**src/rtl/led_status_conditioner_pkg.sv**
```systemverilog
// Shared encodings, default timing constants and update-FSM state type for the
// front-panel LED status conditioner.
package led_pkg;

  localparam logic [2:0] ACC_IDLE       = 3'b000;
  localparam logic [2:0] ACC_READ       = 3'b110;
  localparam logic [2:0] ACC_WRITE      = 3'b101;
  localparam int         ACC_ACTIVE_BIT = 2;

  localparam logic [23:0] DEF_HOLD_CYCLES   = 24'd2_400_000;
  localparam logic [23:0] DEF_UPDATE_CYCLES = 24'd1_048_576;

  localparam logic [11:0] PAGE_DEC_MAX = 12'd999;
  localparam logic [3:0]  BCD_LAST_ITER = 4'd11;

  typedef enum logic [1:0] {
    UPD_IDLE = 2'b00,
    UPD_CONV = 2'b01,
    UPD_LOAD = 2'b10
  } upd_state_t;

  function automatic logic [3:0] bcd_add3(input logic [3:0] d);
    return (d >= 4'd5) ? (d + 4'd3) : d;
  endfunction

  // Three BCD digits cannot represent anything above 999.
  function automatic logic [11:0] dec_saturate(input logic [11:0] v);
    return (v > PAGE_DEC_MAX) ? PAGE_DEC_MAX : v;
  endfunction

endpackage

```
**src/rtl/led_status_conditioner_bin2bcd_seq.sv**
```systemverilog
// Sequential 12-bit double-dabble: one adjust+shift per cycle, 12 iterations,
// start/done handshake, result held on bcd until the next start.
module bin2bcd_seq
  import led_pkg::*;
(
  input  logic        clk,
  input  logic        rst,
  input  logic        start,
  input  logic [11:0] bin,
  output logic        done,
  output logic [11:0] bcd
);

  logic [23:0] r_shift;
  logic [3:0]  r_iter;
  logic        r_busy;
  logic        r_done;
  logic [11:0] w_adj;
  logic [23:0] w_shift_nxt;

  assign w_adj = {bcd_add3(r_shift[23:20]), bcd_add3(r_shift[19:16]), bcd_add3(r_shift[15:12])};
  assign w_shift_nxt = {w_adj[10:0], r_shift[11:0], 1'b0};

  always_ff @(posedge clk or posedge rst) begin
    if (rst) begin
      r_shift <= 24'd0;
      r_iter  <= 4'd0;
      r_busy  <= 1'b0;
      r_done  <= 1'b0;
    end else begin
      r_done <= 1'b0;
      if (r_busy) begin
        r_shift <= w_shift_nxt;
        if (r_iter == BCD_LAST_ITER) begin
          r_busy <= 1'b0;
          r_done <= 1'b1;
          r_iter <= 4'd0;
        end else begin
          r_iter <= r_iter + 4'd1;
        end
      end else if (start) begin
        r_shift <= {12'h000, dec_saturate(bin)};
        r_busy  <= 1'b1;
        r_iter  <= 4'd0;
      end
    end
  end

  assign done = r_done;
  assign bcd  = r_shift[23:12];

endmodule

```
**src/rtl/led_status_conditioner.sv**
```systemverilog
// Conditions raw emulator status for the front-panel driver: stretches ACCTYPE,
// rate-limits page updates. Decimal page display under LED_STATUS_DECIMAL_PAGE_EN.
module led_status_conditioner
  import led_pkg::*;
#(
  parameter logic [23:0] HOLD_CYCLES   = DEF_HOLD_CYCLES,
  parameter logic [23:0] UPDATE_CYCLES = DEF_UPDATE_CYCLES
) (
  input  logic        MCLK,
  input  logic        RST,
  input  logic        nWAIT_IN,
  input  logic        ACC_STROBE,
  input  logic [2:0]  ACCTYPE_IN,
  input  logic [11:0] PAGE_IN,
  output logic        nWAIT,
  output logic [2:0]  ACCTYPE,
  output logic [11:0] CURRPAGE,
  output logic        PAGE_UPD
);

  localparam logic [23:0] HOLD_LOAD = HOLD_CYCLES - 24'd1;
  localparam logic [23:0] TICK_LAST = UPDATE_CYCLES - 24'd1;

  logic        r_nwait;
  logic [2:0]  r_acctype;
  logic [23:0] r_hold_cnt;
  logic [23:0] r_tick_cnt;
  logic [11:0] r_page_pending;
  logic        r_pending_valid;
  logic [11:0] r_currpage;
  logic        r_page_upd;
  upd_state_t  r_state;
  upd_state_t  w_state_nxt;
  logic        w_tick;
  logic        w_consume;
  logic        w_load;
  logic [11:0] w_load_val;

  always_ff @(posedge MCLK or posedge RST) begin
    if (RST) begin
      r_nwait <= 1'b1;
    end else begin
      r_nwait <= nWAIT_IN;
    end
  end

  // A strobe always reloads the hold, so the most recent access wins.
  always_ff @(posedge MCLK or posedge RST) begin
    if (RST) begin
      r_acctype  <= ACC_IDLE;
      r_hold_cnt <= 24'd0;
    end else if (ACC_STROBE) begin
      r_acctype  <= ACCTYPE_IN;
      r_hold_cnt <= HOLD_LOAD;
    end else if (r_hold_cnt != 24'd0) begin
      r_hold_cnt <= r_hold_cnt - 24'd1;
    end else begin
      r_acctype  <= ACCTYPE_IN;
    end
  end

  assign w_tick = (r_tick_cnt == TICK_LAST);

  always_ff @(posedge MCLK or posedge RST) begin
    if (RST) begin
      r_tick_cnt <= 24'd0;
    end else if (w_tick) begin
      r_tick_cnt <= 24'd0;
    end else begin
      r_tick_cnt <= r_tick_cnt + 24'd1;
    end
  end

  // A strobe coinciding with a consume refills the slot after the old value is taken.
  always_ff @(posedge MCLK or posedge RST) begin
    if (RST) begin
      r_page_pending  <= 12'h000;
      r_pending_valid <= 1'b0;
    end else if (ACC_STROBE) begin
      r_page_pending  <= PAGE_IN;
      r_pending_valid <= 1'b1;
    end else if (w_consume) begin
      r_pending_valid <= 1'b0;
    end
  end

  always_ff @(posedge MCLK or posedge RST) begin
    if (RST) begin
      r_state <= UPD_IDLE;
    end else begin
      r_state <= w_state_nxt;
    end
  end

`ifdef LED_STATUS_DECIMAL_PAGE_EN
  logic        w_conv_done;
  logic [11:0] w_bcd;

  bin2bcd_seq u_bin2bcd (
    .clk   (MCLK),
    .rst   (RST),
    .start (w_consume),
    .bin   (r_page_pending),
    .done  (w_conv_done),
    .bcd   (w_bcd)
  );

  assign w_load_val = w_bcd;
`else
  logic [11:0] r_consumed;

  always_ff @(posedge MCLK or posedge RST) begin
    if (RST) begin
      r_consumed <= 12'h000;
    end else if (w_consume) begin
      r_consumed <= r_page_pending;
    end
  end

  assign w_load_val = r_consumed;
`endif

  // Ticks are only honoured in IDLE, so a tick during conversion leaves pending data alone.
  always_comb begin
    w_state_nxt = r_state;
    w_consume   = 1'b0;
    w_load      = 1'b0;
    case (r_state)
      UPD_IDLE: begin
        if (w_tick && r_pending_valid) begin
          w_consume = 1'b1;
`ifdef LED_STATUS_DECIMAL_PAGE_EN
          w_state_nxt = UPD_CONV;
`else
          w_state_nxt = UPD_LOAD;
`endif
        end else begin
          w_consume   = 1'b0;
          w_state_nxt = UPD_IDLE;
        end
      end
      UPD_CONV: begin
`ifdef LED_STATUS_DECIMAL_PAGE_EN
        if (w_conv_done) begin
          w_state_nxt = UPD_LOAD;
        end else begin
          w_state_nxt = UPD_CONV;
        end
`else
        w_state_nxt = UPD_IDLE;
`endif
      end
      UPD_LOAD: begin
        w_load      = 1'b1;
        w_state_nxt = UPD_IDLE;
      end
      default: begin
        w_state_nxt = UPD_IDLE;
      end
    endcase
  end

  always_ff @(posedge MCLK or posedge RST) begin
    if (RST) begin
      r_currpage <= 12'h000;
      r_page_upd <= 1'b0;
    end else begin
      r_page_upd <= 1'b0;
      if (w_load) begin
        r_currpage <= w_load_val;
        r_page_upd <= (w_load_val != r_currpage);
      end
    end
  end

  assign nWAIT    = r_nwait;
  assign ACCTYPE  = r_acctype;
  assign CURRPAGE = r_currpage;
  assign PAGE_UPD = r_page_upd;

endmodule
```
**config.mk**
```make
export PLATFORM = ihp-sg13g2
export DESIGN_NAME = led_status_conditioner
export DESIGN_NICKNAME = d
export VERILOG_FILES = /design/src/rtl/led_status_conditioner_pkg.sv /design/src/rtl/led_status_conditioner_bin2bcd_seq.sv /design/src/rtl/led_status_conditioner.sv
export SDC_FILE = /design/constraint.sdc
export NUM_CORES = 1
export LEC_CHECK = 0
export BUFFER_PORTS_ARGS = -buffer_cell sg13g2_buf_2
export CAP_MARGIN = 20
export CORE_MARGIN = 20
export CORE_UTILIZATION = 61
export CTS_BUF_LIST = sg13g2_buf_4
export DETAILED_ROUTE_END_ITERATION = 8
export PLACE_DENSITY = 0.86
export SLEW_MARGIN = 10
export SYNTH_ARGS = -nofsm -noshare
export SYNTH_HDL_FRONTEND = slang
export SYNTH_SLANG_ARGS = --single-unit
export TNS_END_PERCENT = 10
```
**constraint.sdc**
```tcl
create_clock -name MCLK -period 3.54 [get_ports MCLK]
set_input_delay 0.708 -clock MCLK [delete_from_list [all_inputs] [get_ports MCLK]]
set_output_delay 0.708 -clock MCLK [all_outputs]
set_load 0.01 [all_outputs]
```
==> run summary, run 1 <==
Status -> complete, but fails checks
Failing checks -> max-fanout violations
First-pass GRT wire length -> 16,240 um
Initial antenna violation count -> 0
FF-to-FF Start -> r_tick_cnt[1]$_DFF_PP0_
Starting Density -> 0.6313
R2R cell count -> 6
PwrDens -> 229.5 mW/mm2
DRT Metal2 WL -> 5962 um
Vias in the first global route -> 2,626
Hold crit path type -> reg -> reg
Yosys cell types -> 30
Final instance area -> 0.007936 mm2
CP endpoint kind -> flip-flop
Min cycle time layout -> 1577 ps
Largest net degree at the start of global routing -> 17
Number of core rows -> 28
Placement Setup Slack -> 1727 ps
Mapped cell area -> 0.007249 mm2
Share of layout cells above drive strength 1 -> 0.1486
Hold EP -> r_tick_cnt[23]$_DFF_PP0_
Vias per cell -> 6.343
Root Driver -> buf_4
Dpl cell area -> 0.007662 mm2
# DRC -> 0
Setup Skew -> 6.972 ps
Drt first pass iters -> 4
Cell Int Power -> 0.001575 W
Comb power frac -> 0.026
Flop pwr share -> 0.758
Post-CTS Repair Setup Buffers -> 0
# IOs -> 36
Syn_nets -> 344
Syn Inst Count -> 325
Die Width -> 149.0 um
Finish-stage setup viols -> 0
Worst slew margin relative to its limit -> 0.8611
Hold_sp -> r_tick_cnt[23]$_DFF_PP0_
Clk network pwr share -> 0.216
Max Clk Rate -> 634.1 MHz
R2R Setup Slk -> 1960 ps
DP Wirelength -> 7705 um
Reg2Reg Capture Point -> r_consumed[2]$_DFFE_PP0P_
Sequential share of the synthesized area -> 0.6150
Syn_area_per_cell -> 22.30 um2
Worst-Skew Late Latency -> 280 ps
Setup slack after layout -> 1963 ps
Cts bufs inserted -> 17
Pins Over Slew Limit -> 0
CTS H-tree depth -> 4
Post-Route Hold Slack -> 276.8 ps
DRT iter0 DRCs -> 119
Routability congestion estimate -> 0.4672
Metal3 Routed Length -> 4131 um
Crit-path max FO -> 7
Post-route ant nets -> 0
Resize count post-CTS -> 0
CTS sink count -> 91
Final Hold Fails -> 0
Gr usage total -> 0.06530
DR WL Metal4 -> 136 um
CTS Buffer Depth -> 2
Worst EP required -> 3700 ps
Total grt overflow -> 0
Hold Path Depth -> 1
Element type at the critical path start -> flip-flop
Synth Flop Type -> dfrbpq_1
Power, Total -> 0.001822 W
Via count -> 2,518
Peak VDD IR -> 1.766 mV
Critical path type -> reg -> reg
# diodes -> 0
Hold_buf cts -> 0
Layout area overhead -> 9.487%
Routed WL -> 10,230 um
Synth Register Bits -> 91
Leak -> 268.2 nW
Sw Ratio -> 0.1352
Wirelength per Cell -> 25.77 um
Arrival time worst endpoint -> 1740 ps
Least-Margin Pin Slew -> 348.4 ps
Nets -> 413
Tapcell Cnt -> 0
CTS tree -> built
Die height -> 149.0 um
Tcrit/Tclk final -> 0.4455
TNS Setup -> 0 ps
Die ar. -> 0.02220 mm2
Synthesis warning total -> 1
Most frequent cells in the layout -> dfrbpq_1 (91), mux2_1 (44), buf_2 (35)
Total core area -> 0.01148 mm2
Switch Pwr -> 0.0002463 W
Max-fanout violation count -> 1
Maxcap violations -> 0
Clk pin slew, worst setup/hold paths -> 40 ps
PortBufs -> 35
Commonest non-fill, non-tap cell in the layout -> dfrbpq_1
RSZ-0062 raised after global routing -> false
==> per-layer routing <==
metal	global-route usage	vias to the layer above	part of all wire
Metal2	0.1779	1126	0.58
Metal3	0.09377	36	0.40
Metal1	-	1356	-
Metal5	0	-	0
Metal4	0	0	0.013
==> Yosys cell counts (2+ instances only) <==
cell type,instances,share of area
or3_1,4,0.0070
nor4_2,2,0.0060
nand2_1,19,0.019
buf_1,5,0.0050
or2_1,4,0.0050
nand4_1,6,0.0090
mux2_1,44,0.11
inv_1,9,0.0068
and2_1,4,0.0050
nand2b_1,2,0.0025
nor2_1,15,0.015
nor3_2,2,0.0045
dfrbpq_1,91,0.62
a21o_1,4,0.0070
nand3_1,22,0.028
xnor2_1,16,0.032
a21oi_1,8,0.010
or4_1,6,0.012
and4_1,2,0.0040
and3_1,2,0.0035
xor2_1,22,0.044
buf_2,3,0.0038
nor4_1,8,0.012
o21ai_1,13,0.016
nor3_1,7,0.0088
==> critical path, cell delays in order, from the launching register on <==
cell	delay [ps]
dfrbpq_1	220
and4_1	230
nand3_1	200
nor3_2	210
nand2b_2	210
buf_1	210
mux2_1	180
==> stage by stage <==
step,std cells,utilization
finish,397,0.6912
global route,397,0.6912
CTS,397,0.6912
detailed placement,375,0.6674
global placement,375,0.6674
floorplan,325,-
==> sequential cells by signal, indices dropped and copies added (netlist names) <==
name             cells
nWAIT                1
r_page_pending      12
r_state              1
r_hold_cnt          24
PAGE_UPD             1
r_pending_valid      1
r_consumed          12
ACCTYPE              3
r_tick_cnt          24
CURRPAGE            12
==> power by group through the flow <==
stage                     combinational, W  sequential, W  clock (W)
after global routing             0.0000515        0.00138   0.000438
after global placement           0.0000457        0.00140          0
after floorplan                  0.0000270        0.00140          0
final                            0.0000472        0.00138   0.000393
after detailed placement         0.0000474        0.00140          0
after CTS                        0.0000479        0.00138   0.000401
==> how the worst max path moves through the flow <==
| stage | start | endpoint | slack (ps) | depth (start not counted) |
|---|---|---|---|---|
| 2_1_floorplan | RST | ACCTYPE[0]$_DFFE_PP0P_ | 1050 | 1 |
| 3_3_place_gp | RST | r_consumed[1]$_DFFE_PP0P_ | 1770 | 5 |
| 3_5_place_dp | RST | r_page_pending[3]$_DFFE_PP0P_ | 1730 | 5 |
| 4_1_cts | r_tick_cnt[1]$_DFF_PP0_ | r_consumed[2]$_DFFE_PP0P_ | 1950 | 6 |
| 5_1_grt | r_tick_cnt[1]$_DFF_PP0_ | r_consumed[2]$_DFFE_PP0P_ | 1850 | 6 |
| 6_report | r_tick_cnt[1]$_DFF_PP0_ | r_consumed[2]$_DFFE_PP0P_ | 1960 | 6 |
==> area by class of cell <==
type | instances | area, um2
clock inverter | 5 | 27.22
clock buffer | 17 | 246.8
timing repair buffer | 59 | 491.7
sequential | 91 | 4458
inverter | 9 | 48.99
multi-input combinational | 216 | 2664
fill | 511 | 3545
==> logic make-up (layout without fill, tap and decap cells) <==
kind of cell | Yosys count | after routing | share of synthesized area
mux | 44 | 44 | 0.1101
buf+inv | 18 | 90 | 0.01752
compound gates | 25 | 25 | 0.03329
flops | 91 | 91 | 0.6150
simple gates | 109 | 109 | 0.1479
xor+xnor | 38 | 38 | 0.07610
(Power assumes the default switching activity.)
==> run 2, diff against run 1 <==
Settings changed: CORE_UTILIZATION 61 to 60, PLACE_DENSITY 0.86 to 0.85.
Clock period 3.54 ns to 1.5 ns, I/O delays scaled along.
==> run 2 against run 1 <==
The run still ends with max-fanout violations unresolved. Wire length is 0.57% higher. Total power rose by 140%. Sequential power is 140% higher. Non-clock buffer count is 4 higher. Critical path depth did not move. First-iteration DRC count increased by 9.2%. Count of clock-buffer cells in the layout did not move. Largest cell class unchanged. Highest routed layer is now Metal5.
==> run summary, run 2 (synthesis gave the netlist of run 1 again) <==
Status -> complete, but fails checks
Failing checks -> max-fanout violations
CP Buf/Inv Count -> 1 (unchanged)
Hold_buf cts -> 0 (unchanged)
Metal3 Routed Length -> 3946 um (-4.5%)
Final Hold Fails -> 0 (unchanged)
Total grt overflow -> 0 (unchanged)
Total core area -> 0.01158 mm2 (+0.88%)
Hold crit path type -> in -> reg
Gr usage total -> 0.06663 (+0.001333)
Crit path max-delay cell type -> dfrbpq_1
Most frequent cells in the layout -> dfrbpq_1 (91), mux2_1 (44), buf_2 (38)
Peak VDD IR -> 4.886 mV (+180%)
Clk pin slew, worst setup/hold paths -> 50 ps (about the same)
Root Driver -> buf_4
Vias in the first global route -> 2,635 (+0.34%)
Die ar. -> 0.02247 mm2 (+1.2%)
Share of layout cells above drive strength 1 -> 0.1621 (+0.01348)
Resize count post-CTS -> 0 (unchanged)
PortBufs -> 35 (unchanged)
Flop pwr share -> 0.758 (about the same)
Metal3 Use GR -> 0.09368 (about the same)
CTS tree -> built
Worst path depth -> 6 (unchanged)
Tapcell Cnt -> 0 (unchanged)
Critical path type -> reg -> reg
Pins Over Slew Limit -> 0 (unchanged)
Maxcap violations -> 0 (unchanged)
Top flop regs -> r_hold_cnt: 24 flops, r_tick_cnt: 24 flops
Max Clk Rate -> 701.4 MHz (+11%)
Worst EP required -> 1670 ps (-2030 ps)
Hold Path Depth -> 2 (+1)
DR WL Metal4 -> 143 um (+5.1%)
CP endpoint kind -> flip-flop
Sw Ratio -> 0.1347 (-0.0004273)
CTS Buffer Depth -> 2 (unchanged)
PwrDens -> 538.2 mW/mm2 (+130%)
DRT iter0 DRCs -> 130 (+9.2%)
Starting Density -> 0.6258 (-0.005538)
Number of core rows -> 28 (unchanged)
Min cycle time layout -> 1426 ps (-151.2 ps)
Post-CTS Repair Setup Buffers -> 0 (unchanged)
Post-Route Hold Slack -> 115.5 ps (-161.3 ps)
Initial antenna violation count -> 0 (unchanged)
Die height -> 149.9 um (+0.61%)
# IOs -> 36 (unchanged)
Layout area overhead -> 10.19%
Cell Int Power -> 0.003719 W (+140%)
Worst-Skew Late Latency -> 290 ps (about the same)
Vias per cell -> 6.279 (-1.0%)
Clk network pwr share -> 0.215 (about the same)
Nets -> 417 (+0.97%)
Cts bufs inserted -> 17 (unchanged)
Critical path, cell by cell -> and4_1 > nand3_1 > nor3_2 > nand2b_2 > buf_1 > mux2_1
First-pass GRT wire length -> 16,880 um (+4.0%)
CTS sink count -> 91 (unchanged)
TNS Setup -> 0 ps (unchanged)
DRT Metal2 WL -> 6192 um (+3.9%)
R2R cell count -> 6 (unchanged)
Routed WL -> 10,290 um (+0.57%)
Finish-stage setup viols -> 0 (unchanged)
Commonest non-fill, non-tap cell in the layout -> dfrbpq_1
Via count -> 2,518 (unchanged)
Arrival time worst endpoint -> 1590 ps (-150 ps)
Crit-path max FO -> 8 (+1)
Final Util -> 0.6895 (-0.001678)
Final cell count without fillers -> 401 (+1.0%)
Max incr delay on CP -> 230 ps (about the same)
Max-fanout violation count -> 1 (unchanged)
Least-Margin Pin Slew -> 267.3 ps (-81.11 ps)
Tcrit/Tclk final -> 0.9505 (+0.5050)
GR Util Metal2 -> 0.1838 (+0.005888)
Post-route ant nets -> 0 (unchanged)
GR Layer Usage Metal4 -> 0 (unchanged)
Largest net degree at the start of global routing -> 17 (unchanged)
Drt first pass iters -> 4 (unchanged)
Routability congestion estimate -> 0.4660 (-0.26%)
Element type at the critical path start -> flip-flop
Worst slew margin relative to its limit -> 0.8934 (+0.03235)
GR peak layer -> Metal2
Comb power frac -> 0.027 (about the same)
DP Wirelength -> 7882 um (+2.3%)
Cells after DPL -> 379 (+1.1%)
# diodes -> 0 (unchanged)
Wirelength per Cell -> 25.66 um (-0.44%)
# DRC -> 0 (unchanged)
CP delay by family, top -> simple AND/OR/NAND/NOR gates
CTS H-tree depth -> 4 (unchanged)
Leak -> 272.8 nW (+1.7%)
Power, Total -> 0.004299 W (+140%)
Setup Skew -> 7.826 ps (+0.8534 ps)
Switch Pwr -> 0.0005793 W (+140%)
Die Width -> 149.9 um (+0.61%)
run 2: final timing paths:
check | startpoint | end | slack [ps]
min in group asynchronous | RST | r_tick_cnt[17]$_DFF_PP0_ | 250
worst max-delay path | r_tick_cnt[0]$_DFF_PP0_ | r_consumed[0]$_DFFE_PP0P_ | 70
worst max register to register | r_tick_cnt[0]$_DFF_PP0_ | r_consumed[0]$_DFFE_PP0P_ | 70
worst min-delay path | nWAIT_IN | nWAIT$_DFF_PP1_ | 120
max in group asynchronous | RST | r_page_pending[3]$_DFFE_PP0P_ | 800
worst min register to register | r_tick_cnt[10]$_DFF_PP0_ | r_tick_cnt[10]$_DFF_PP0_ | 280
run 2: layout make-up:
type	instances	area [um2]
fillers	498	3596
clock inverters	5	27.22
inverters	9	50.80
multi-input cells	216	2671
clock buffers	17	246.8
flip-flops and latches	91	4458
repair buffers	63	533.4
run 2: power by group through the flow:
stage	Sequential, W	Clock, W	Combinational (W)
6_report	0.00326	0.000926	0.000114
3_3_place_gp	0.00330	0	0.000112
5_1_grt	0.00326	0.00105	0.000125
3_5_place_dp	0.00330	0	0.000115
4_1_cts	0.00326	0.000949	0.000116
2_1_floorplan	0.00330	0	0.0000639
run 2: worst reg2reg max path, stage delays in order (launching register included):
cell      delay [ps]
dfrbpq_1         230
and4_1           210
nand3_1          210
nor3_2           210
nand2b_2          80
buf_1            180
mux2_1           190
run 2: metal layers:
layer   share of wire  vias up
Metal1              -     1366
Metal2           0.60     1113
Metal3           0.38       37
Metal4          0.014        2
Metal5        0.00068        -
run 2: through the flow:
stage	setup slack, ps	instance area (um2)
after global placement	180.1	7706
after floorplan	187.6	7250
after detailed placement	113.1	7706
after CTS	80.84	7980
after global routing	-17.14	7987
final	74.26	7987
